This run uses the IHP SG13G2 PDK with a modified .lib file. The gates' delay, capacitance and power values were changed, so the results differ from those of the original IHP SG13G2. The other PDK files (.lef, .gds, wire RC) are unchanged.

--- src/rtl/led_scan_scheduler.sv ---
// Multiplexed 8-digit 7-segment scanner with a double-buffered display image.
// Define LED_SCAN_DIM_PWM_EN to add the 4-bit brightness input for per-slot anode dimming.
module led_scan_scheduler #(
  parameter int unsigned DIV          = 50000,
  parameter int unsigned BLANK_CYCLES = 500
) (
  input  logic        clk,
  input  logic        rst_n,
  input  logic        load_valid,
  output logic        load_ready,
  input  logic [31:0] load_data,
  input  logic [7:0]  load_dp,
  input  logic [7:0]  load_en,
`ifdef LED_SCAN_DIM_PWM_EN
  input  logic [3:0]  brightness,
`endif
  output logic [7:0]  an,
  output logic [6:0]  seg,
  output logic        dp,
  output logic        frame_done
);

  typedef enum logic [1:0] {IDLE, DRIVE, BLANK} state_t;

  localparam logic [15:0] DRIVE_LAST = 16'(DIV - 1);
  localparam logic [15:0] BLANK_LAST = 16'(BLANK_CYCLES - 1);

  state_t      state_q, state_d;
  logic [2:0]  idx_q, idx_d;
  logic [15:0] drive_cnt_q, drive_cnt_d;
  logic [15:0] blank_cnt_q, blank_cnt_d;

  logic [31:0] pend_data_q, pend_data_d, act_data_q, act_data_d;
  logic [7:0]  pend_dp_q, pend_dp_d, act_dp_q, act_dp_d;
  logic [7:0]  pend_en_q, pend_en_d, act_en_q, act_en_d;
  logic        pend_full_q, pend_full_d;

  logic [7:0]  an_q, an_d;
  logic [6:0]  seg_q, seg_d;
  logic        dp_q, dp_d;
  logic        frame_done_q, frame_done_d;

  logic        load_fire, xfer, pwm_on;
  logic [3:0]  nibble;

  function automatic logic [6:0] hex7(input logic [3:0] n);
    case (n)
      4'h0: hex7 = 7'b1000000;
      4'h1: hex7 = 7'b1111001;
      4'h2: hex7 = 7'b0100100;
      4'h3: hex7 = 7'b0110000;
      4'h4: hex7 = 7'b0011001;
      4'h5: hex7 = 7'b0010010;
      4'h6: hex7 = 7'b0000010;
      4'h7: hex7 = 7'b1111000;
      4'h8: hex7 = 7'b0000000;
      4'h9: hex7 = 7'b0010000;
      4'hA: hex7 = 7'b0001000;
      4'hB: hex7 = 7'b0000011;
      4'hC: hex7 = 7'b1000110;
      4'hD: hex7 = 7'b0100001;
      4'hE: hex7 = 7'b0000110;
      default: hex7 = 7'b0001110;
    endcase
  endfunction

`ifdef LED_SCAN_DIM_PWM_EN
  logic [20:0] pwm_lim;
  assign pwm_lim = ((21'(brightness) + 21'd1) * 21'(DIV)) >> 4;
  assign pwm_on  = {5'b0, drive_cnt_d} < pwm_lim;
`else
  assign pwm_on  = 1'b1;
`endif

  always_comb begin
    state_d      = state_q;
    idx_d        = idx_q;
    drive_cnt_d  = drive_cnt_q;
    blank_cnt_d  = blank_cnt_q;
    pend_data_d  = pend_data_q;
    pend_dp_d    = pend_dp_q;
    pend_en_d    = pend_en_q;
    pend_full_d  = pend_full_q;
    act_data_d   = act_data_q;
    act_dp_d     = act_dp_q;
    act_en_d     = act_en_q;

    load_fire = load_valid && !pend_full_q;
    xfer      = (state_q == BLANK) && (idx_q == 3'd7) && (blank_cnt_q == BLANK_LAST);

    // load_fire needs pending empty, xfer needs it full, so the two never collide
    if (load_fire) begin
      pend_data_d = load_data;
      pend_dp_d   = load_dp;
      pend_en_d   = load_en;
      pend_full_d = 1'b1;
    end
    if (xfer && pend_full_q) begin
      act_data_d  = pend_data_q;
      act_dp_d    = pend_dp_q;
      act_en_d    = pend_en_q;
      pend_full_d = 1'b0;
    end

    case (state_q)
      IDLE: begin
        state_d     = DRIVE;
        idx_d       = 3'd0;
        drive_cnt_d = '0;
      end
      DRIVE: begin
        if (drive_cnt_q == DRIVE_LAST) begin
          state_d     = BLANK;
          blank_cnt_d = '0;
        end else begin
          drive_cnt_d = drive_cnt_q + 16'd1;
        end
      end
      BLANK: begin
        if (blank_cnt_q == BLANK_LAST) begin
          state_d     = DRIVE;
          idx_d       = idx_q + 3'd1;
          drive_cnt_d = '0;
        end else begin
          blank_cnt_d = blank_cnt_q + 16'd1;
        end
      end
      default: state_d = IDLE;
    endcase

    // Outputs are derived from next-state values so they register on the same edge as the FSM
    nibble = act_data_d[{idx_d, 2'b00} +: 4];
    an_d   = '1;
    seg_d  = '1;
    dp_d   = 1'b1;
    if (state_d == DRIVE) begin
      an_d[idx_d] = ~(act_en_d[idx_d] && pwm_on);
      seg_d       = hex7(nibble);
      dp_d        = ~act_dp_d[idx_d];
    end
    frame_done_d = (state_d == BLANK) && (idx_d == 3'd7) && (blank_cnt_d == BLANK_LAST);
  end

  always_ff @(posedge clk) begin
    if (!rst_n) begin
      state_q      <= IDLE;
      idx_q        <= '0;
      drive_cnt_q  <= '0;
      blank_cnt_q  <= '0;
      pend_data_q  <= '0;
      pend_dp_q    <= '0;
      pend_en_q    <= '0;
      pend_full_q  <= 1'b0;
      act_data_q   <= '0;
      act_dp_q     <= '0;
      act_en_q     <= '0;
      an_q         <= '1;
      seg_q        <= '1;
      dp_q         <= 1'b1;
      frame_done_q <= 1'b0;
    end else begin
      state_q      <= state_d;
      idx_q        <= idx_d;
      drive_cnt_q  <= drive_cnt_d;
      blank_cnt_q  <= blank_cnt_d;
      pend_data_q  <= pend_data_d;
      pend_dp_q    <= pend_dp_d;
      pend_en_q    <= pend_en_d;
      pend_full_q  <= pend_full_d;
      act_data_q   <= act_data_d;
      act_dp_q     <= act_dp_d;
      act_en_q     <= act_en_d;
      an_q         <= an_d;
      seg_q        <= seg_d;
      dp_q         <= dp_d;
      frame_done_q <= frame_done_d;
    end
  end

  assign load_ready = ~pend_full_q;
  assign an         = an_q;
  assign seg        = seg_q;
  assign dp         = dp_q;
  assign frame_done = frame_done_q;

endmodule

--- config.mk ---
export PLATFORM = ihp-sg13g2
export DESIGN_NAME = led_scan_scheduler
export DESIGN_NICKNAME = d
export VERILOG_FILES = /design/src/rtl/led_scan_scheduler.sv
export SDC_FILE = /design/constraint.sdc
export NUM_CORES = 1
export LEC_CHECK = 0
export ABC_AREA = 1
export BUFFER_PORTS_ARGS = -buffer_cell sg13g2_buf_2
export CAP_MARGIN = 20
export CORE_UTILIZATION = 60
export CTS_CLUSTER_SIZE = 6
export DETAILED_ROUTE_END_ITERATION = 8
export GPL_TIMING_DRIVEN = 0
export LIB_FILES = /design/modified/sg13g2_stdcell_typ_1p20V_25C.lib
export PLACE_DENSITY = 0.82
export SETUP_SLACK_MARGIN = 0.3
export SYNTH_ARGS = -nofsm -noshare
export SYNTH_HDL_FRONTEND = slang
export SYNTH_SLANG_ARGS = --single-unit
--- constraint.sdc ---
create_clock -name clk -period 3.9 [get_ports clk]
set_clock_uncertainty 0.1 [all_clocks]
set_input_delay 0 -clock clk [delete_from_list [all_inputs] [get_ports clk]]
set_output_delay 0 -clock clk [all_outputs]
set_load 0.05 [all_outputs]
--- ihp-sg13g2_excerpts/config.mk ---
# Excerpt of ihp-sg13g2/config.mk
# A value set with ?= is a default, which the design's own settings replace.
export DONT_USE_CELLS += \
sg13g2_lgcp_1 \
sg13g2_sighold \
sg13g2_slgcp_1 \
sg13g2_dfrbp_2
export IO_PLACER_V ?= Metal2
export IO_PLACER_H ?= Metal3
export MIN_ROUTING_LAYER    ?= Metal2
export MAX_ROUTING_LAYER    ?= Metal5
--- ihp-sg13g2_excerpts/tech.lef ---
# Excerpt of ihp-sg13g2/lef/sg13g2_tech.lef
LAYER Metal2
  TYPE ROUTING ;
  DIRECTION VERTICAL ;
  PITCH 0.48 ;
  WIDTH 0.20 ;
END Metal2
LAYER Metal3
  TYPE ROUTING ;
  DIRECTION HORIZONTAL ;
  PITCH 0.42 ;
  WIDTH 0.20 ;
END Metal3
LAYER Metal4
  TYPE ROUTING ;
  DIRECTION VERTICAL ;
  PITCH 0.48 ;
  WIDTH 0.20 ;
END Metal4
LAYER Metal5
  TYPE ROUTING ;
  DIRECTION HORIZONTAL ;
  PITCH 0.42 ;
  WIDTH 0.20 ;
END Metal5
# Excerpt of ihp-sg13g2/lef/sg13g2_stdcell.lef
SITE CoreSite
  CLASS CORE ;
  SIZE 0.48 BY 3.78 ;
END CoreSite
--- ihp-sg13g2_excerpts/setRC.tcl ---
# Excerpt of ihp-sg13g2/setRC.tcl
# Resistance in kohm and capacitance in pF, per um of wire. Final timing uses extracted values instead.
set_layer_rc -layer Metal2 -resistance 2.53519E-03 -capacitance 1.69121E-04
set_layer_rc -layer Metal3 -resistance 1.54329E-03 -capacitance 1.82832E-04
set_layer_rc -layer Metal4 -resistance 6.31424E-04 -capacitance 1.66454E-04
set_layer_rc -layer Metal5 -resistance 6.84051E-04 -capacitance 8.57431E-05
set_wire_rc -signal -resistance 2.07259E-03 -capacitance 1.73072E-04
set_wire_rc -clock -resistance 2.48603E-03 -capacitance 1.44812E-04
--- ihp-sg13g2_excerpts/modified/cells.lib ---
/* modified .lib (not the original values) */
/* An excerpt, not the whole library; the values are the modified ones that the flow read. It holds,
   for a selection of cell families, the type with the most total area after synthesis (run 1). It
   also covers part of the worst setup path after synthesis (run 1). Some of that path's arcs have
   their delay table, with only the index points near the path's slews and loads. Further tables are
   examples, with their first few index points only. Other cells, attributes and tables are omitted.
   */
/* /design/modified/sg13g2_stdcell_typ_1p20V_25C.lib (modified) */
library (sg13g2_stdcell_typ_1p20V_25C) {
  delay_model : table_lookup;
  capacitive_load_unit (1,pf);
  leakage_power_unit : "1pW";
  time_unit : "1ns";
  voltage_unit : "1V";
  input_threshold_pct_fall : 50;
  input_threshold_pct_rise : 50;
  nom_voltage : 1.2;
  output_threshold_pct_fall : 50;
  output_threshold_pct_rise : 50;
  slew_lower_threshold_pct_fall : 20;
  slew_lower_threshold_pct_rise : 20;
  slew_upper_threshold_pct_fall : 80;
  slew_upper_threshold_pct_rise : 80;
  power_lut_template (POWER_7x7ds1) {
    variable_1 : input_transition_time;
    variable_2 : total_output_net_capacitance;
  }
  lu_table_template (TIMING_DELAY_7x7ds1) {
    variable_1 : input_net_transition;
    variable_2 : total_output_net_capacitance;
  }
  power_lut_template (passive_POWER_7x1ds1) {
    variable_1 : input_transition_time;
  }
  cell (sg13g2_a21o_1) {
    area : 12.7008;
    cell_leakage_power : 338.753;
    pin (X) {
      direction : "output";
      function : "((A1*A2)+B1)";
      max_capacitance : 0.3;
      timing () {
        related_pin : "A1";
        timing_sense : positive_unate;
        timing_type : combinational;
        cell_rise (TIMING_DELAY_7x7ds1) {
          index_1 ("0.0186, 0.0966");
          index_2 ("0.001, 0.0234");
          values ( \
            "0.101769, 0.19084", \
            "0.14697, 0.236198" \
          );
        }
      }
    }
    pin (A1) {
      direction : "input";
      capacitance : 0.00225559;
    }
    pin (A2) {
      direction : "input";
      capacitance : 0.00233009;
    }
    pin (B1) {
      direction : "input";
      capacitance : 0.00218425;
    }
  }
  cell (sg13g2_buf_1) {
    area : 7.2576;
    cell_leakage_power : 169.888;
    pin (X) {
      direction : "output";
      function : "A";
      max_capacitance : 0.3;
      timing () {
        related_pin : "A";
        timing_sense : positive_unate;
        timing_type : combinational;
        cell_rise (TIMING_DELAY_7x7ds1) {
          index_1 ("0.0186, 0.0966");
          index_2 ("0.001, 0.0234");
          values ( \
            "0.0432398, 0.100324", \
            "0.0721876, 0.129828" \
          );
        }
      }
    }
    pin (A) {
      direction : "input";
      capacitance : 0.00158437;
    }
  }
  cell (sg13g2_dfrbpq_1) {
    area : 48.9888;
    cell_leakage_power : 581.988;
    pin (Q) {
      direction : "output";
      function : "IQ";
      max_capacitance : 0.3;
      timing () {
        related_pin : "CLK";
        timing_sense : non_unate;
        timing_type : rising_edge;
        cell_rise (TIMING_DELAY_7x7ds1) {
          index_1 ("0.0186, 0.0966");
          index_2 ("0.001, 0.0234");
          values ( \
            "0.175069, 0.248143", \
            "0.217149, 0.290866" \
          );
        }
      }
    }
    pin (CLK) {
      direction : "input";
      capacitance : 0.00182799;
      internal_power () {
        rise_power (passive_POWER_7x1ds1) {
          index_1 ("0.0186, 0.0966, 0.174");
          values ( \
            "0.0108259, 0.0104473, 0.0104732" \
          );
        }
      }
    }
    pin (D) {
      direction : "input";
      capacitance : 0.000936949;
    }
    pin (RESET_B) {
      direction : "input";
      capacitance : 0.0033572;
    }
    ff (IQ,IQN) {
      clear : "RESET_B'";
      clocked_on : "CLK";
      next_state : "D";
    }
  }
  cell (sg13g2_inv_1) {
    area : 5.4432;
    cell_leakage_power : 110.256;
    pin (Y) {
      direction : "output";
      function : "!(A)";
      max_capacitance : 0.3;
      internal_power () {
        related_pin : "A";
        rise_power (POWER_7x7ds1) {
          index_1 ("0.0186, 0.0966");
          index_2 ("0.001, 0.0234");
          values ( \
            "0.00141208, 0.00181585", \
            "0.00141167, 0.00159109" \
          );
        }
      }
    }
    pin (A) {
      direction : "input";
      capacitance : 0.00209324;
    }
  }
  cell (sg13g2_inv_4) {
    area : 10.8864;
    pin (Y) {
      direction : "output";
      function : "!(A)";
      max_capacitance : 1.2;
      timing () {
        related_pin : "A";
        timing_sense : negative_unate;
        timing_type : combinational;
        cell_rise (TIMING_DELAY_7x7ds1) {
          index_1 ("0.0186, 0.0966");
          index_2 ("0.001, 0.0936");
          values ( \
            "0.0182139, 0.0920065", \
            "0.0338619, 0.138238" \
          );
        }
      }
    }
    pin (A) {
      direction : "input";
      capacitance : 0.0081914;
    }
  }
  cell (sg13g2_nand2_1) {
    area : 7.2576;
    cell_leakage_power : 88.5577;
    pin (Y) {
      direction : "output";
      function : "!(A*B)";
      max_capacitance : 0.3;
      internal_power () {
        related_pin : "B";
        rise_power (POWER_7x7ds1) {
          index_1 ("0.0186, 0.0966");
          index_2 ("0.001, 0.0234, 0.039");
          values ( \
            "0.00184142, 0.0019807, 0.0019574", \
            "0.00169741, 0.0018522, 0.0018571" \
          );
        }
      }
    }
    pin (A) {
      direction : "input";
      capacitance : 0.00259734;
    }
    pin (B) {
      direction : "input";
      capacitance : 0.00268031;
    }
  }
  cell (sg13g2_nand2b_2) {
    area : 14.5152;
    pin (Y) {
      direction : "output";
      function : "!(!A_N*B)";
      max_capacitance : 0.6;
      timing () {
        related_pin : "A_N";
        timing_sense : positive_unate;
        timing_type : combinational;
        cell_fall (TIMING_DELAY_7x7ds1) {
          index_1 ("0.0186, 0.0966");
          index_2 ("0.001, 0.0468, 0.078");
          values ( \
            "0.0656866, 0.146822, 0.19888", \
            "0.0954619, 0.176772, 0.228897" \
          );
        }
      }
      timing () {
        related_pin : "B";
        timing_sense : negative_unate;
        timing_type : combinational;
        cell_rise (TIMING_DELAY_7x7ds1) {
          index_1 ("0.0186, 0.0966");
          index_2 ("0.001, 0.0468");
          values ( \
            "0.0157899, 0.0674775", \
            "0.0301597, 0.100801" \
          );
        }
        cell_fall (TIMING_DELAY_7x7ds1) {
          index_1 ("0.0186, 0.0966, 0.174");
          index_2 ("0.001, 0.0468, 0.078");
          values ( \
            "0.0214473, 0.100695, 0.152738", \
            "0.0378678, 0.132893, 0.185524", \
            "0.0469899, 0.160879, 0.216714" \
          );
        }
      }
    }
    pin (A_N) {
      direction : "input";
      capacitance : 0.00197971;
    }
    pin (B) {
      direction : "input";
      capacitance : 0.00505409;
    }
  }
  cell (sg13g2_nand3_1) {
    area : 9.072;
    pin (Y) {
      direction : "output";
      function : "!(A*B*C)";
      max_capacitance : 0.3;
      timing () {
        related_pin : "A";
        timing_sense : negative_unate;
        timing_type : combinational;
        cell_fall (TIMING_DELAY_7x7ds1) {
          index_1 ("0.0186, 0.0966");
          index_2 ("0.001, 0.0234");
          values ( \
            "0.0342651, 0.14059", \
            "0.0541481, 0.169323" \
          );
        }
      }
    }
    pin (A) {
      direction : "input";
      capacitance : 0.00259179;
    }
    pin (B) {
      direction : "input";
      capacitance : 0.00270854;
    }
    pin (C) {
      direction : "input";
      capacitance : 0.00268125;
    }
  }
  cell (sg13g2_nand4_1) {
    area : 10.8864;
    pin (Y) {
      direction : "output";
      function : "!(A*B*C*D)";
      max_capacitance : 0.3;
      timing () {
        related_pin : "D";
        timing_sense : negative_unate;
        timing_type : combinational;
        cell_fall (TIMING_DELAY_7x7ds1) {
          index_1 ("0.0186, 0.0966, 0.174");
          index_2 ("0.001, 0.0234");
          values ( \
            "0.0647059, 0.203494", \
            "0.0848593, 0.226188", \
            "0.09867, 0.24448" \
          );
        }
      }
    }
    pin (A) {
      direction : "input";
      capacitance : 0.00258393;
    }
    pin (B) {
      direction : "input";
      capacitance : 0.00270931;
    }
    pin (C) {
      direction : "input";
      capacitance : 0.00272616;
    }
    pin (D) {
      direction : "input";
      capacitance : 0.00269941;
    }
  }
  cell (sg13g2_nor2_1) {
    area : 7.2576;
    cell_leakage_power : 150.921;
    pin (Y) {
      direction : "output";
      function : "!(A+B)";
      max_capacitance : 0.3;
      timing () {
        related_pin : "A";
        timing_sense : negative_unate;
        timing_type : combinational;
        cell_rise (TIMING_DELAY_7x7ds1) {
          index_1 ("0.0186, 0.0966");
          index_2 ("0.001, 0.0234");
          values ( \
            "0.0599855, 0.247271", \
            "0.0938232, 0.291777" \
          );
        }
      }
    }
    pin (A) {
      direction : "input";
      capacitance : 0.00307109;
    }
    pin (B) {
      direction : "input";
      capacitance : 0.00294825;
    }
  }
  cell (sg13g2_o21ai_1) {
    area : 9.072;
    cell_leakage_power : 201.358;
    pin (Y) {
      direction : "output";
      function : "!((A1+A2)*B1)";
      max_capacitance : 0.3;
      timing () {
        related_pin : "A1";
        timing_sense : negative_unate;
        timing_type : combinational;
        cell_rise (TIMING_DELAY_7x7ds1) {
          index_1 ("0.0186, 0.0966, 0.174");
          index_2 ("0.001, 0.0234, 0.039");
          values ( \
            "0.0909044, 0.304133, 0.450138", \
            "0.129674, 0.348204, 0.494594", \
            "0.154882, 0.38592, 0.532847" \
          );
        }
      }
    }
    pin (A1) {
      direction : "input";
      capacitance : 0.00296696;
    }
    pin (A2) {
      direction : "input";
      capacitance : 0.00293973;
    }
    pin (B1) {
      direction : "input";
      capacitance : 0.00282447;
    }
  }
  cell (sg13g2_tiehi) {
    area : 7.2576;
    cell_leakage_power : 72.002;
    pin (L_HI) {
      direction : "output";
      function : "1";
    }
  }
  cell (sg13g2_xnor2_1) {
    area : 14.5152;
    cell_leakage_power : 325.261;
    pin (Y) {
      direction : "output";
      function : "!(A^B)";
      max_capacitance : 0.3;
      timing () {
        related_pin : "A";
        timing_sense : non_unate;
        timing_type : combinational;
        cell_rise (TIMING_DELAY_7x7ds1) {
          index_1 ("0.0186, 0.0966, 0.174");
          index_2 ("0.001, 0.0234");
          values ( \
            "0.0429729, 0.147268", \
            "0.0647309, 0.172681", \
            "0.0782473, 0.19463" \
          );
        }
      }
    }
    pin (A) {
      direction : "input";
      capacitance : 0.00365416;
    }
    pin (B) {
      direction : "input";
      capacitance : 0.0033074;
    }
  }
}
The following results are with the modified .lib, not the original.
Word level (Yosys, flattened, before mapping)
Memory sizes are Yosys's and may differ from the RTL's. A register that Yosys moved wholly into a read port is not among the register bits.
Cells that the tools add are included.
- logic and storage cells: 72
- ROM bits: 112
- output and inout bits: 18
- register bits after elaboration: 144
- bits of input ports: 51
- memories kept: 1
- memories (name ; words ; width ; rd ports ; clocked after memory_dff ; write ports ; RTL line ; RTL):
    (no name shown) ; 16 ; 7 ; 1 ; 1 ; 0 ; 47 ; case (n)
- reduce and logical (&&, ||, !) cells: 14
- bitwise gates (word level): 6
- shift operators: 1
- order comparisons: 2
- $add $sub $neg: 3
- muxes and demuxes: 20
- eq/ne operators: 11
- operators by type and width (cell ; count):
    $mux W16 ; 4
    $pmux W16 S3 ; 1
    $add A16 B1 Y16 const B ; 2
    $eq A16 B9 Y1 const B ; 2
    $mux W32 ; 1
    $pmux W16 S2 ; 1
    $shiftx A32 B6 Y4 ; 1
    $eq A16 B16 Y1 const B ; 1
    $mux W8 ; 2
    $not A8 Y8 ; 1
    $or A8 B8 Y8 ; 1
    $logic_and A1 B1 Y1 ; 7
    $bmux W1 S3 ; 2
    $eq A3 B3 Y1 const B ; 2
    $pmux W2 S3 ; 1
    $pmux W3 S2 ; 1
    $eq A2 B1 Y1 const B ; 2
    $eq A2 B2 Y1 const B ; 2
    $lt A3 B4 Y1 const B ; 1
    $mux W2 ; 2
    $not A1 Y1 ; 4
    $add A3 B1 Y3 const B ; 1
    $demux W1 S3 ; 1
    $ge A3 B1 Y1 const B ; 1
    10 further kinds ; 13

Longest topological paths before layout
Gate-level depths: netlist (run 1).
- depth after elaboration: 9
- gate-level depth with buffers: 26
- gate-level depth less buffers: 25

Worst setup path before layout (run 1)
OpenSTA, ideal clock, no wires.
- path type: register to register
- start point: register blank_cnt_q[0]
- end point: register frame_done_q (netlist: frame_done)
- period minus slack after synthesis: 1504 ps
- library setup time: 130 ps
- stages on the path, launching flop included: 23
- buffers on the path: 0
- arrival: 1274 ps
- path slack: 2396 ps
- data required time: 3670 ps
- cells stage by stage: dfrbpq_1 -> nand2_2 -> inv_4 -> nand2_2 -> inv_4 -> nand2_2 -> inv_4 -> nand3_1 -> inv_2 -> nand2b_2 -> inv_4 -> nand3_1 -> inv_2 -> nand3_1 -> nand2b_2 -> nand2b_2 -> inv_4 -> nand3_1 -> nand2b_2 -> nand2_2 -> inv_2 -> nand4_1 -> inv_2
- cells in the longest elaborated chain, start to end: 6
- elaborated cells between the ends (all ways): 14
- classes of those cells: add/sub (1); eq/ne (4); mux (7); reduce/logical (2)
- ends and longest elaborated chain (what ; RTL line ; RTL):
    start: declaration ; 31 ; logic [15:0] blank_cnt_q, blank_cnt_d;
    start signal: assignment ; 165 ; blank_cnt_q <= blank_cnt_d;
    branches (longest 5 deep; another with $add A16 B1 Y16) ; -- ;
    $logic_and A1 B1 Y1 * ; 141 ; frame_done_d = (state_d == BLANK) && (idx_d == 3'd7) && (blank_cnt_d == BLANK_LAST);
    end signal: assignment ; 176 ; frame_done_q <= frame_done_d;
    end: declaration ; 41 ; logic frame_done_q, frame_done_d;
Every way passes the cells marked *.
A chain may end at the register's enable or synchronous reset.

Worst setup path in the final report (run 1)
- start point: register blank_cnt_q[10]
- end point: register an_q[1] (netlist: an[1])
- cells in the longest elaborated chain, start to end: 9
- elaborated cells between the ends (all ways): 20
- classes of those cells: order compare (2); eq/ne (2); mux (9); bitwise (3); reduce/logical (4)
- ends and longest elaborated chain (what ; RTL line ; RTL):
    $eq A16 B9 Y1 * ; 89, 120 ;
    $mux W3 ; 120 ; if (blank_cnt_q == BLANK_LAST) begin
    $pmux W3 S2 ; 105 ; case (state_q)
    $lt A3 B4 Y1 (implied by the code) or $ge A3 B1 Y1 (tied branches) ; 137 ; an_d[idx_d] = ~(act_en_d[idx_d] && pwm_on);
    $logic_and A1 B1 Y1 ; 137 ;
    $mux W1 (implied by the code) ; 137 ;
    $demux W1 S3 ; 137 ;
    $not A8 Y8 (no source line) ; -- ;
    $or A8 B8 Y8 (no source line) ; -- ;
    end signal: assignment ; 173 ; an_q <= an_d;
    end: declaration ; 38 ; logic [7:0] an_q, an_d;
Mark *: on every way between the ends. The rest lies on a longest branch, timed or not. The select of a mux whose other input is x is not followed.

The excerpt's cells in the synthesized netlist (run 1)
- cells by type (cell type ; count ; area of all instances (µm²)):
    dfrbpq_1 ; 151 ; 7397.3
    nand2_1 ; 276 ; 2003.1
    inv_1 ; 267 ; 1453.3
    o21ai_1 ; 92 ; 834.6
    nand3_1 ; 78 ; 707.6
    a21o_1 ; 45 ; 571.5
    nand4_1 ; 29 ; 315.7
    buf_1 ; 26 ; 188.7
    inv_4 ; 9 ; 98.0
    nand2b_2 ; 4 ; 58.1
    xnor2_1 ; 4 ; 58.1
    nor2_1 ; 6 ; 43.5
    tiehi ; 1 ; 7.3
    types not in the excerpt (11) ; 105 ; 1094.1
    all cells ; 1093 ; 14830.9

Slew, load and delay along the worst setup path after synthesis (run 1)
OpenSTA, ideal clock, no wires.
- path type: register to register
- clock arrival at the launching flip-flop: 0.0000 ns
- arcs (cell type ; timing arc ; edge in and out ; input transition (ns) ; load capacitance (pF) ; arc delay (ns)):
    dfrbpq_1 ; CLK -> Q ; rise -> rise ; 0.0000 ; 0.0139 ; 0.2070
    nand2_2 ; B -> Y ; rise -> fall ; 0.0747 ; 0.0137 ; 0.0631
    inv_4 ; A -> Y ; fall -> rise ; 0.0466 ; 0.0080 ; 0.0302
    nand2_2 ; A -> Y ; rise -> fall ; 0.0228 ; 0.0132 ; 0.0437
    inv_4 ; A -> Y ; fall -> rise ; 0.0424 ; 0.0051 ; 0.0267
    nand2_2 ; A -> Y ; rise -> fall ; 0.0190 ; 0.0132 ; 0.0427
    inv_4 ; A -> Y ; fall -> rise ; 0.0424 ; 0.0079 ; 0.0292
    nand3_1 ; A -> Y ; rise -> fall ; 0.0219 ; 0.0041 ; 0.0497
    inv_2 ; A -> Y ; fall -> rise ; 0.0462 ; 0.0078 ; 0.0378
    nand2b_2 ; B -> Y ; rise -> fall ; 0.0309 ; 0.0107 ; 0.0413
    inv_4 ; A -> Y ; fall -> rise ; 0.0370 ; 0.0075 ; 0.0276
    nand3_1 ; A -> Y ; rise -> fall ; 0.0205 ; 0.0066 ; 0.0616
    inv_2 ; A -> Y ; fall -> rise ; 0.0631 ; 0.0026 ; 0.0325
    nand3_1 ; A -> Y ; rise -> fall ; 0.0237 ; 0.0098 ; 0.0778
    nand2b_2 ; A_N -> Y ; fall -> fall ; 0.0828 ; 0.0098 ; 0.1059
    nand2b_2 ; A_N -> Y ; fall -> fall ; 0.0379 ; 0.0080 ; 0.0856
    inv_4 ; A -> Y ; fall -> rise ; 0.0341 ; 0.0084 ; 0.0277
    nand3_1 ; A -> Y ; rise -> fall ; 0.0208 ; 0.0102 ; 0.0784
    nand2b_2 ; B -> Y ; fall -> rise ; 0.0844 ; 0.0051 ; 0.0340
    nand2_2 ; A -> Y ; rise -> fall ; 0.0262 ; 0.0066 ; 0.0331
    inv_2 ; A -> Y ; fall -> rise ; 0.0264 ; 0.0028 ; 0.0242
    nand4_1 ; D -> Y ; rise -> fall ; 0.0164 ; 0.0041 ; 0.0832
    inv_2 ; A -> Y ; fall -> rise ; 0.0721 ; 0.0009 ; 0.0311
- arrival: 1.2739 ns
- data required time: 3.6697 ns
- path slack: 2.3958 ns

The following results are with the modified .lib, not the original.
==> impl_metrics.yaml, run 1 <==
run_status:
  status: "finished with violations"
  violations: "fanout limit"
timing:
  setup_viol: 0
  tns_ns: 0
  finalCriticalPeriod_ns: 2.38
  hold_viol_final: 0
  finalCritPeriodShare_pct: 61.0
  timing.fmax_mhz: 420
  maxSlewViolCount: 0
  worst_pin_slew_ns: 0.274
  slew_headroom_pct: 89.1
  rsz0062_at_grt: "false"
  fanout_violations: 1
global_route:
  grt_max_degree: 17
  grtUsageTotal_pct: 11.3
  grt_overflow: 0
  grt_pass1_vias: 7243
  antenna_found_initial: 0
  grt_pass1_wl_um: 48200
pwr:
  irDropWorstVdd_uv: 5530
  power_leakage_nw: 613
  power_mw: 4.05
  power_density_mw_per_mm2: 211
setup_path:
  r2r_cells: 22
  path_max_fanout: 8
  r2r_setup_slack_ns: 1.52
  crit_path_start_kind: "register"
  endpoint_kind: "register"
  cp.required_ns: 3.91
  arrival_ns: 2.39
  critPathKind: "reg2reg"
drt:
  wirelength_um: 30600
  ant_nets: 0
  drc: 0
  num_vias: 7680
  drt_iter0_drc: 570
  via_per_inst: 5.28
  first_pass_iters: 5
  routedWlPerCell_um: 21.0
die:
  die_width_um: 192
  num_rows: 41
  ios: 69
  tap_cells: 0
  dieArea_mm2: 0.0369
  core-area_mm2: 0.0243
  dieHeight_um: 192
  initial_core_util_pct: 61.0
logic_synthesis:
  seq_area_frac_synth_pct: 49.9
  synth.area.top_cells: "dfrbpq_1, nand2_1, inv_1"
  synth_seq_cells: 151
  synth_top_cell_area_share_pct: 49.9
  synth_cell_types: 24
  syn_avg_cell_area_um2: 13.6
  yosysWarnings: 1
  yosysTopAreaCell: "dfrbpq_1"
  synth_cells: 1093
  netlist_area_mm2: 0.0148
finish:
  multiInputGateArea_mm2: 0.00520
  regArea_mm2: 0.00740
  final_util_pct: 78.9
  diodes: 0
  area.growth.synth_to_final_pct: 29.4
  drive_gt1_share_pct: 13.5
  nets: 1499
  fillCellCount: 992
clock_network:
  cts_tree: "built"
  cts.repair.resized: 0
  clockRootBuffer: "buf_8"
  clkTransAtPathRegs_ns: 0.02
  postCtsSetupRepairBufs: 0
  insertion_delay_ns: 0.27
  numCtsBuffers: 49
  htreeDepth: 5
  hold_buffers: 49
  clkSinkCount: 151
  cts_buffer_depth: 3
hold_path:
  worstHoldPathType: "in2reg"
  hold-path-cell-count: 6
place:
  dp.final_hpwl_um: 21600
  port_buffers: 67
  finalWeightedCongestion: 0.511
flow_run:
  maxCapViolCount: 0
-- synthesized netlist by cell type --
| library cell | number |
|---|---|
| nand2_2 | 15 |
| o21ai_1 | 92 |
| nand2_1 | 276 |
| tiehi | 1 |
| xnor2_1 | 4 |
| buf_4 | 7 |
| nor2_1 | 6 |
| dfrbpq_1 | 151 |
| buf_8 | 7 |
| a21oi_1 | 1 |
| nand3_1 | 78 |
| nor2_2 | 1 |
| nand4_1 | 29 |
| inv_4 | 9 |
| buf_1 | 26 |
| nor4_1 | 1 |
| nand2b_2 | 4 |
| xor2_1 | 1 |
| buf_2 | 6 |
| a21o_1 | 45 |
| nand3b_1 | 2 |
| inv_1 | 267 |
| nand2b_1 | 41 |
| inv_2 | 23 |
-- state kept, by name (all words and copies together) (netlist names) --
signal / cells
act_data_q: 32
act_dp_q: 8
act_en_q: 8
an: 8
blank_cnt_q: 16
dp: 1
drive_cnt_q: 16
frame_done: 1
idx_q: 3
pend_data_q: 32
pend_dp_q: 8
pend_en_q: 8
pend_full_q: 1
seg: 7
state_q: 2
-- per-stage QoR --
stage,area (um^2),hold WS (ns),setup WS [ns],cells
2_1_floorplan,15900,0.0332,2.40,1243
3_3_place_gp,16500,0.0904,2.19,1310
3_5_place_dp,16800,0.0927,1.57,1348
4_1_cts,19200,0.0760,1.56,1455
5_1_grt,19200,0.0776,1.31,1455
6_report,19200,0.0970,1.52,1455
-- routing by layer --
metal / wire length [um] / global-route usage (%)
Metal2: 16400 / 30.8
Metal3: 11800 / 15.7
Metal4: 2360 / 0.277
Metal5: 6 / 0
-- critical path, cell delays in order (launching register included) --
cell,delay [ns]
dfrbpq_1,0.21
inv_1,0.08
nand2_1,0.04
inv_1,0.03
nand2b_1,0.03
inv_1,0.03
nand2_1,0.03
inv_2,0.04
nand3_1,0.03
buf_4,0.09
buf_8,0.06
buf_1,0.14
buf_8,0.10
buf_1,0.14
buf_4,0.12
buf_1,0.14
buf_2,0.12
buf_1,0.15
buf_2,0.11
buf_1,0.15
nand2_1,0.06
o21ai_1,0.08
nand3_1,0.14
-- layout by cell type, fill, tap and decap left out --
cell type and instances:
nand2_1 276, inv_1 267, dfrbpq_1 151, tiehi 151, o21ai_1 92, buf_2 82, nand3_1 78, buf_1 64
dlygate4sd3_1 49, a21o_1 45, nand2b_1 41, buf_8 40, nand4_1 29, inv_2 23, buf_16 16, nand2_2 15
inv_4 9, buf_4 7, nor2_1 6, xnor2_1 4, nand2b_2 4, nand3b_1 2, nor2_2 1, nor4_1 1
xor2_1 1, a21oi_1 1
-- report_power, final --
group          switching, mW  total, mW  internal, mW
clock                  0.422       1.76          1.34
sequential           0.00761       2.10          2.09
combinational          0.101      0.188        0.0876
-- logic make-up after synthesis --
group	count (synthesis)	share of synthesized area (%)
AO/OA/AOI/OAI	138	9.54
XOR/XNOR	5	0.489
buffers and inverters	345	15.0
flip-flops	151	49.9
other	1	0.0489
AND/OR/NAND/NOR	453	25.0
-- path summary, 6_finish.rpt --
kind                    from        endpoint
min               load_valid    pend_en_q[2]
max          blank_cnt_q[10]           an[1]
min reg2reg   drive_cnt_q[1]  drive_cnt_q[1]
max reg2reg  blank_cnt_q[10]           an[1]
-- layout make-up --
type	instances	area share [%]
flip-flops and latches	151	38.5
multi-input cells	596	27.1
inverters	299	8.95
repair buffers	154	8.77
clock buffers	58	8.26
tie cells	151	5.71
plain buffers	46	2.66
Power figures use the tool's default switching activity.
==> run 2, diff against run 1 <==
--- a/config.mk
+++ b/config.mk
@@ -5,15 +5,15 @@
 export SDC_FILE = /design/constraint.sdc
 export NUM_CORES = 1
 export LEC_CHECK = 0
-export ABC_AREA = 1
+export ABC_AREA = 0
 export BUFFER_PORTS_ARGS = -buffer_cell sg13g2_buf_2
 export CAP_MARGIN = 20
-export CORE_UTILIZATION = 60
+export CORE_UTILIZATION = 53
 export CTS_CLUSTER_SIZE = 6
 export DETAILED_ROUTE_END_ITERATION = 8
 export GPL_TIMING_DRIVEN = 0
 export LIB_FILES = /design/modified/sg13g2_stdcell_typ_1p20V_25C.lib
-export PLACE_DENSITY = 0.82
+export PLACE_DENSITY = 0.77
 export SETUP_SLACK_MARGIN = 0.3
 export SYNTH_ARGS = -nofsm -noshare
 export SYNTH_HDL_FRONTEND = slang
==> constraint.sdc (replaced) <==
create_clock -name clk -period 2 [get_ports clk]
set_clock_uncertainty 0.1 [all_clocks]
set_input_delay 0 -clock clk [delete_from_list [all_inputs] [get_ports clk]]
set_output_delay 0 -clock clk [all_outputs]
set_load 0.05 [all_outputs]
The following results are with the modified .lib, not the original.
==> run 2 against run 1 <==
Clock-buffer cell count unchanged. First-iteration DRC count down 13%. Flip-flop and latch count unchanged. The run ends with fanout limit, setup timing unresolved.
==> impl_metrics.yaml, run 2 <==
logic_synthesis:
  synth-xor-area-share_pct: 1.82
  synth_ff_type: "dfrbpq_1"
  yosys.area_share.simple_pct: 22.3
  synth_seq_cells: 151
  yosysTopAreaCell: "dfrbpq_1"
  synth.area.top_cells: "dfrbpq_1, a21oi_1, nand2_1"
  synth_compound_area_share_pct: 9.16
  yosysWarnings: 1
  syn_avg_cell_area_um2: 17.5
  synthTopCellsByCount: "dfrbpq_1, nand2_1, a21oi_1"
  synth_comb_area_leader: "simple AND/OR/NAND/NOR gates"
  synth_cell_types: 38
  synth_cells: 777
  seq_area_frac_synth_pct: 54.5
  netlist_area_mm2: 0.0136
  synth.most_common_cell: "dfrbpq_1"
  muxShareOfSynthArea_pct: 6.13
  synth_top_cell_area_share_pct: 54.5
hold_path:
  worstHoldPathType: "in2reg"
setup_path:
  cp_top_family: "simple AND/OR/NAND/NOR gates"
  crit_path_start_kind: "register"
  timing.critical_path.buf_inv: 6
  cp_slowest_cell: "nor4_1"
  endpoint_kind: "register"
  critPathKind: "reg2reg"
  path_max_fanout: 6
  critical_path.cell_chain: "buf_8 -> or4_1 -> or4_1 -> buf_8 -> buf_2 -> nor4_1 -> o21ai_1 -> o21ai_1 -> buf_2 -> a22oi_1 -> and3_2 -> buf_8 -> buf_1 -> or2_1 -> mux2_1 -> o21ai_1"
  arrival_ns: 2.60
  cp.required_ns: 2.02
  cpPeakStageDelay_ns: 0.25
timing:
  rsz0062_at_grt: "true"
  maxSlewViolCount: 0
  setup_viol: 54
  worst_pin_slew_ns: 0.249
  fanout_violations: 1
  timing.fmax_mhz: 388
  finalCriticalPeriod_ns: 2.58
  finalCritPeriodShare_pct: 129
  hold_viol_final: 0
  slew_headroom_pct: 90.1
  setup_slack_ns: -0.577
die:
  tap_cells: 0
  dieHeight_um: 195
  dieArea_mm2: 0.0380
  initial_core_util_pct: 55.0
  ios: 69
  die_width_um: 195
  core-area_mm2: 0.0247
  num_rows: 41
clock_network:
  htreeDepth: 5
  clockRootBuffer: "buf_8"
  clkSinkCount: 151
  numCtsBuffers: 49
  insertion_delay_ns: 0.28
  cts_buffer_depth: 3
  cts_tree: "built"
  clkTransAtPathRegs_ns: 0.02
pwr:
  power_density_mw_per_mm2: 394
  irDropWorstVdd_uv: 7170
  swShare_pct: 13.1
  switchingPower_mw: 1.03
  power_mw: 7.86
  pwr-share-seq_pct: 51.9
  p_comb_share_pct: 4.0
  p_int_mw: 6.83
  power_leakage_nw: 682
  clkPwrFrac_pct: 44.1
drt:
  wirelength_um: 32900
  ant_nets: 0
  via_per_inst: 5.75
  first_pass_iters: 5
  drc: 0
  dr_wl_metal3_um: 12200
  dr_wl_metal4_um: 2650
  wl_metal2_um: 18000
  routedWlPerCell_um: 26.8
  num_vias: 7067
  drt_iter0_drc: 495
place:
  finalWeightedCongestion: 0.511
  dp.final_hpwl_um: 19900
  dp_slack_ns: -0.891
  port_buffers: 68
  placed_cell_area_mm2: 0.0157
global_route:
  grt_pass1_wl_um: 47300
  grt_overflow: 0
  grt_pass1_vias: 6758
  grt_max_degree: 17
  antenna_found_initial: 0
  grtUsageTotal_pct: 10.7
run_status:
  status: "finished with violations"
  violations: "fanout limit, setup timing"
finish:
  final_area_mm2: 0.0199
  drive_gt1_share_pct: 23.4
  diodes: 0
  area.growth.synth_to_final_pct: 46.7
  nets: 1273
  final_common_cell: "tiehi"
  top_regs: "act_data_q: 32 flops, pend_data_q: 32 flops"
  final_cell_mix: "tiehi, dfrbpq_1, buf_1"
flow_run:
  maxCapViolCount: 0
==> run 2: cell count changes in the layout (fill, tap and decap cells not counted), sizes merged, moves of 27 or more <==
| cell | delta |
|---|---|
| a21o | -41 |
| nand3 | -50 |
| nor2 | +27 |
| o21ai | -65 |
| and2 | +41 |
| nand2 | -179 |
| a21oi | +90 |
| inv | -282 |
| mux2 | +35 |
| buf | +119 |
| nand2b | +27 |
==> run 2: per-layer routing <==
metal   track usage, %  share of wire, %
Metal3            14.8                37
Metal2            29.4                55
Metal4           0.566               8.1
Metal5               0              0.10
==> run 2: worst register-to-register path, stage by stage (launching register included) <==
cell and delay (ns):
dfrbpq_1 0.19, buf_8 0.07, or4_1 0.22, or4_1 0.16
buf_8 0.07, buf_2 0.08, nor4_1 0.25, o21ai_1 0.15
o21ai_1 0.11, buf_2 0.15, a22oi_1 0.16, and3_2 0.18
buf_8 0.07, buf_1 0.07, or2_1 0.11, mux2_1 0.17
o21ai_1 0.12
==> run 2: path summary, 6_finish.rpt <==
path	to	slack, ns	startpoint	cells after the start
max	seg[0]	-0.58	blank_cnt_q[14]	16
min	pend_data_q[2]	0.12	load_data[2]	4
max reg2reg	seg[0]	-0.58	blank_cnt_q[14]	16
min reg2reg	act_en_q[1]	0.22	pend_en_q[1]	2
==> run 2: layout make-up <==
type | instances | area (um^2)
clock buffer | 58 | 1590
fill | 840 | 4780
sequential | 151 | 7400
multi-input combinational | 532 | 5620
inverter | 17 | 111
buffer | 76 | 1100
timing repair buffer | 244 | 2990
tie | 151 | 1100
==> run 2: cells by family (layout without fill, tap and decap cells) <==
group           after synthesis  count (layout)
simple gates                342             342
flops                       151             151
compound gates              133             133
buf+inv                      93             395
mux                          40              40
xor+xnor                     17              17
other cells                   1             151
==> run 2: what timing repair did <==
item / 4_1_cts / 5_1_grt
setup buffers: 42 / 43
hold buffers: 50 / 0
setup endpoints to repair: 77 / 94
hold endpoints to repair: 53 / 0
resized for setup: 120 / 59
pin swaps: 60 / 42
==> run 2: power groups by stage <==
stage	Sequential [mW]	Clock, mW	Combinational [mW]
2_1_floorplan	4.10	0	0.119
3_3_place_gp	4.10	0	0.205
3_5_place_dp	4.10	0	0.222
4_1_cts	4.08	3.45	0.292
5_1_grt	4.08	3.60	0.345
6_report	4.08	3.46	0.317
==> run 2: through the flow <==
step           TNS, ns  hold slack, ns  cells  util [%]
2_1_floorplan    -1.12          0.0112    927         -
3_3_place_gp     -3.18          0.0657    995      62.3
3_5_place_dp    -27.82          0.0661   1035      63.5
4_1_cts          -8.63          0.0923   1185      77.9
5_1_grt         -16.71          0.0986   1229      80.6
6_report         -9.09           0.118   1229      80.6
==> run 3, diff against run 2 <==
--- a/config.mk
+++ b/config.mk
@@ -8,12 +8,12 @@
 export ABC_AREA = 0
 export BUFFER_PORTS_ARGS = -buffer_cell sg13g2_buf_2
 export CAP_MARGIN = 20
-export CORE_UTILIZATION = 53
+export CORE_UTILIZATION = 59
 export CTS_CLUSTER_SIZE = 6
 export DETAILED_ROUTE_END_ITERATION = 8
 export GPL_TIMING_DRIVEN = 0
 export LIB_FILES = /design/modified/sg13g2_stdcell_typ_1p20V_25C.lib
-export PLACE_DENSITY = 0.77
+export PLACE_DENSITY = 0.82
 export SETUP_SLACK_MARGIN = 0.3
 export SYNTH_ARGS = -nofsm -noshare
 export SYNTH_HDL_FRONTEND = slang
==> constraint.sdc (replaced) <==
create_clock -name clk -period 2.57 [get_ports clk]
set_clock_uncertainty 0.1 [all_clocks]
set_input_delay 0 -clock clk [delete_from_list [all_inputs] [get_ports clk]]
set_output_delay 0 -clock clk [all_outputs]
set_load 0.05 [all_outputs]
The following results are with the modified .lib, not the original.
==> run 3 against run 2 <==
The run still ends with fanout limit, setup timing unresolved. Non-clock buffer count decreased by 35. Final cell count decreased by 2.8%. Via count decreased by 1.6%. Combinational power decreased by 25%. First-iteration DRC count increased by 11%. Total power decreased by 22%. Setup slack improved by 0.43 ns. Wire length decreased by 4.6%. Worst hold slack got worse by 0.0025 ns. Clock-buffer cell count unchanged. Critical endpoint unchanged.
==> impl_metrics.yaml, run 3 (synthesized netlist as in run 2, its figures left out) <==
global_route:
  grt_util_metal3_pct: 15.5
  grt_use_metal2_pct: 31.6
  grt_max_degree: 17
  use_metal4_pct: 0.399
  antenna_found_initial: 0
  grt_overflow: 0
  top_usage_layer: "Metal2"
  grt_pass1_vias: 6551
  grtUsageTotal_pct: 11.4
  grt_pass1_wl_um: 44800
run_status:
  violations: "fanout limit, setup timing"
  status: "finished with violations"
timing:
  maxSlewViolCount: 0
  rsz0062_at_grt: "true"
  slew_headroom_pct: 87.5
  finalCriticalPeriod_ns: 2.72
  fanout_violations: 1
  worst_pin_slew_ns: 0.314
  hold_viol_final: 0
  finalCritPeriodShare_pct: 106
  setup_slack_ns: -0.151
  tns_ns: -0.250
  timing.fmax_mhz: 368
  setup_viol: 4
die:
  dieHeight_um: 187
  tap_cells: 0
  initial_core_util_pct: 60.9
  ios: 69
  dieArea_mm2: 0.0349
  num_rows: 39
  core-area_mm2: 0.0223
  die_width_um: 187
pwr:
  irDropWorstVdd_uv: 5480
  power_density_mw_per_mm2: 323
  power_leakage_nw: 541
  power_mw: 6.10
drt:
  num_vias: 6953
  drt_iter0_drc: 549
  routedWlPerCell_um: 26.3
  via_per_inst: 5.82
  first_pass_iters: 5
  drc: 0
  wirelength_um: 31400
  ant_nets: 0
finish:
  final_cell_mix: "tiehi, dfrbpq_1, buf_1"
  fillCellCount: 693
  final_cells: 1194
  final_common_cell: "tiehi"
  area.growth.synth_to_final_pct: 39.2
  final_area_mm2: 0.0189
  top_regs: "act_data_q: 32 flops, pend_data_q: 32 flops"
  regArea_mm2: 0.00740
  nets: 1238
  multiInputGateArea_mm2: 0.00544
  diodes: 0
  drive_gt1_share_pct: 17.1
clock_network:
  cts_tree: "built"
  numCtsBuffers: 49
  insertion_delay_ns: 0.28
  htreeDepth: 5
  clkSinkCount: 151
  clkTransAtPathRegs_ns: 0.02
  clockRootBuffer: "buf_8"
  cts_buffer_depth: 3
setup_path:
  endpoint_kind: "register"
  critPathKind: "reg2reg"
  r2r_cells: 17
  r2r-end: "seg[0]"
  path_max_fanout: 7
  cp.required_ns: 2.58
  crit_path_start_kind: "register"
  r2r_start: "blank_cnt_q[13]"
  r2r_setup_slack_ns: -0.15
  arrival_ns: 2.73
flow_run:
  maxCapViolCount: 0
hold_path:
  worstHoldStart: "load_data[7]"
  min_delay_worst_endpoint: "pend_data_q[7]"
  worstHoldPathType: "in2reg"
  hold-path-cell-count: 4
place:
  port_buffers: 68
  dp_slack_ns: -0.388
  finalWeightedCongestion: 0.504
  placed_cells: 1036
  placed_cell_area_mm2: 0.0156
  dp.final_hpwl_um: 20000
run 3: cell count changes in the layout (fill, tap and decap cells not counted), sizes merged:
cell and change:
dlygate4sd3 +1, buf -36
run 3: through the flow:
stage               utilization [%]  hold slack, ns
finish                         84.8           0.116
detailed placement             69.9          0.0698
global route                   84.8           0.105
floorplan                         -          0.0112
CTS                            83.2          0.0960
global placement               68.6          0.0661
run 3: what timing repair did:
item                                    in CTS  in global routing
cloned                                       0                  0
hold endpoints to repair                    55                  0
endpoints found under the setup margin      46                 38
pin swaps                                   24                 19
resized for setup                           46                 33
setup buffers                               28                 21
hold buffers                                51                  0
run 3: area by class of cell:
class / count / area share (%)
Tie cell: 151 / 5.80
Clock buffer: 58 / 8.39
Buffer: 76 / 4.44
Sequential cell: 151 / 39.2
Timing Repair Buffer: 209 / 12.9
Multi-Input combinational cell: 532 / 28.8
Inverter: 17 / 0.490
run 3: metal layers:
layer   routed length, um  vias up
Metal5                 39        -
Metal4               2690        9
Metal3              11500      393
Metal2              17100     3153
Metal1                  -     3398
run 3: worst max-delay path by stage:
stage	from	end	slack, ns
after floorplan	blank_cnt_q[13]	seg[0]	0.31
after global placement	blank_cnt_q[13]	seg[0]	0.09
after detailed placement	blank_cnt_q[13]	seg[6]	-0.39
after CTS	blank_cnt_q[14]	seg[6]	0.06
after global routing	blank_cnt_q[13]	seg[0]	-0.27
final	blank_cnt_q[13]	seg[0]	-0.15
run 3: critical path, stage by stage (launching register included):
cell and delay, ns:
dfrbpq_1 0.19, buf_8 0.07, or4_1 0.19, or4_1 0.19
buf_8 0.07, nor4_2 0.21, buf_8 0.12, buf_16 0.06
buf_16 0.06, buf_1 0.09, mux2_1 0.28, a22oi_1 0.19
and3_1 0.19, buf_8 0.07, buf_8 0.05, xnor2_1 0.06
mux2_1 0.19, o21ai_1 0.17
run 3: report_power, final:
| group | switching [mW] | internal [mW] |
|---|---|---|
| sequential | 0.0174 | 3.15 |
| clock | 0.657 | 2.03 |
| combinational | 0.119 | 0.120 |
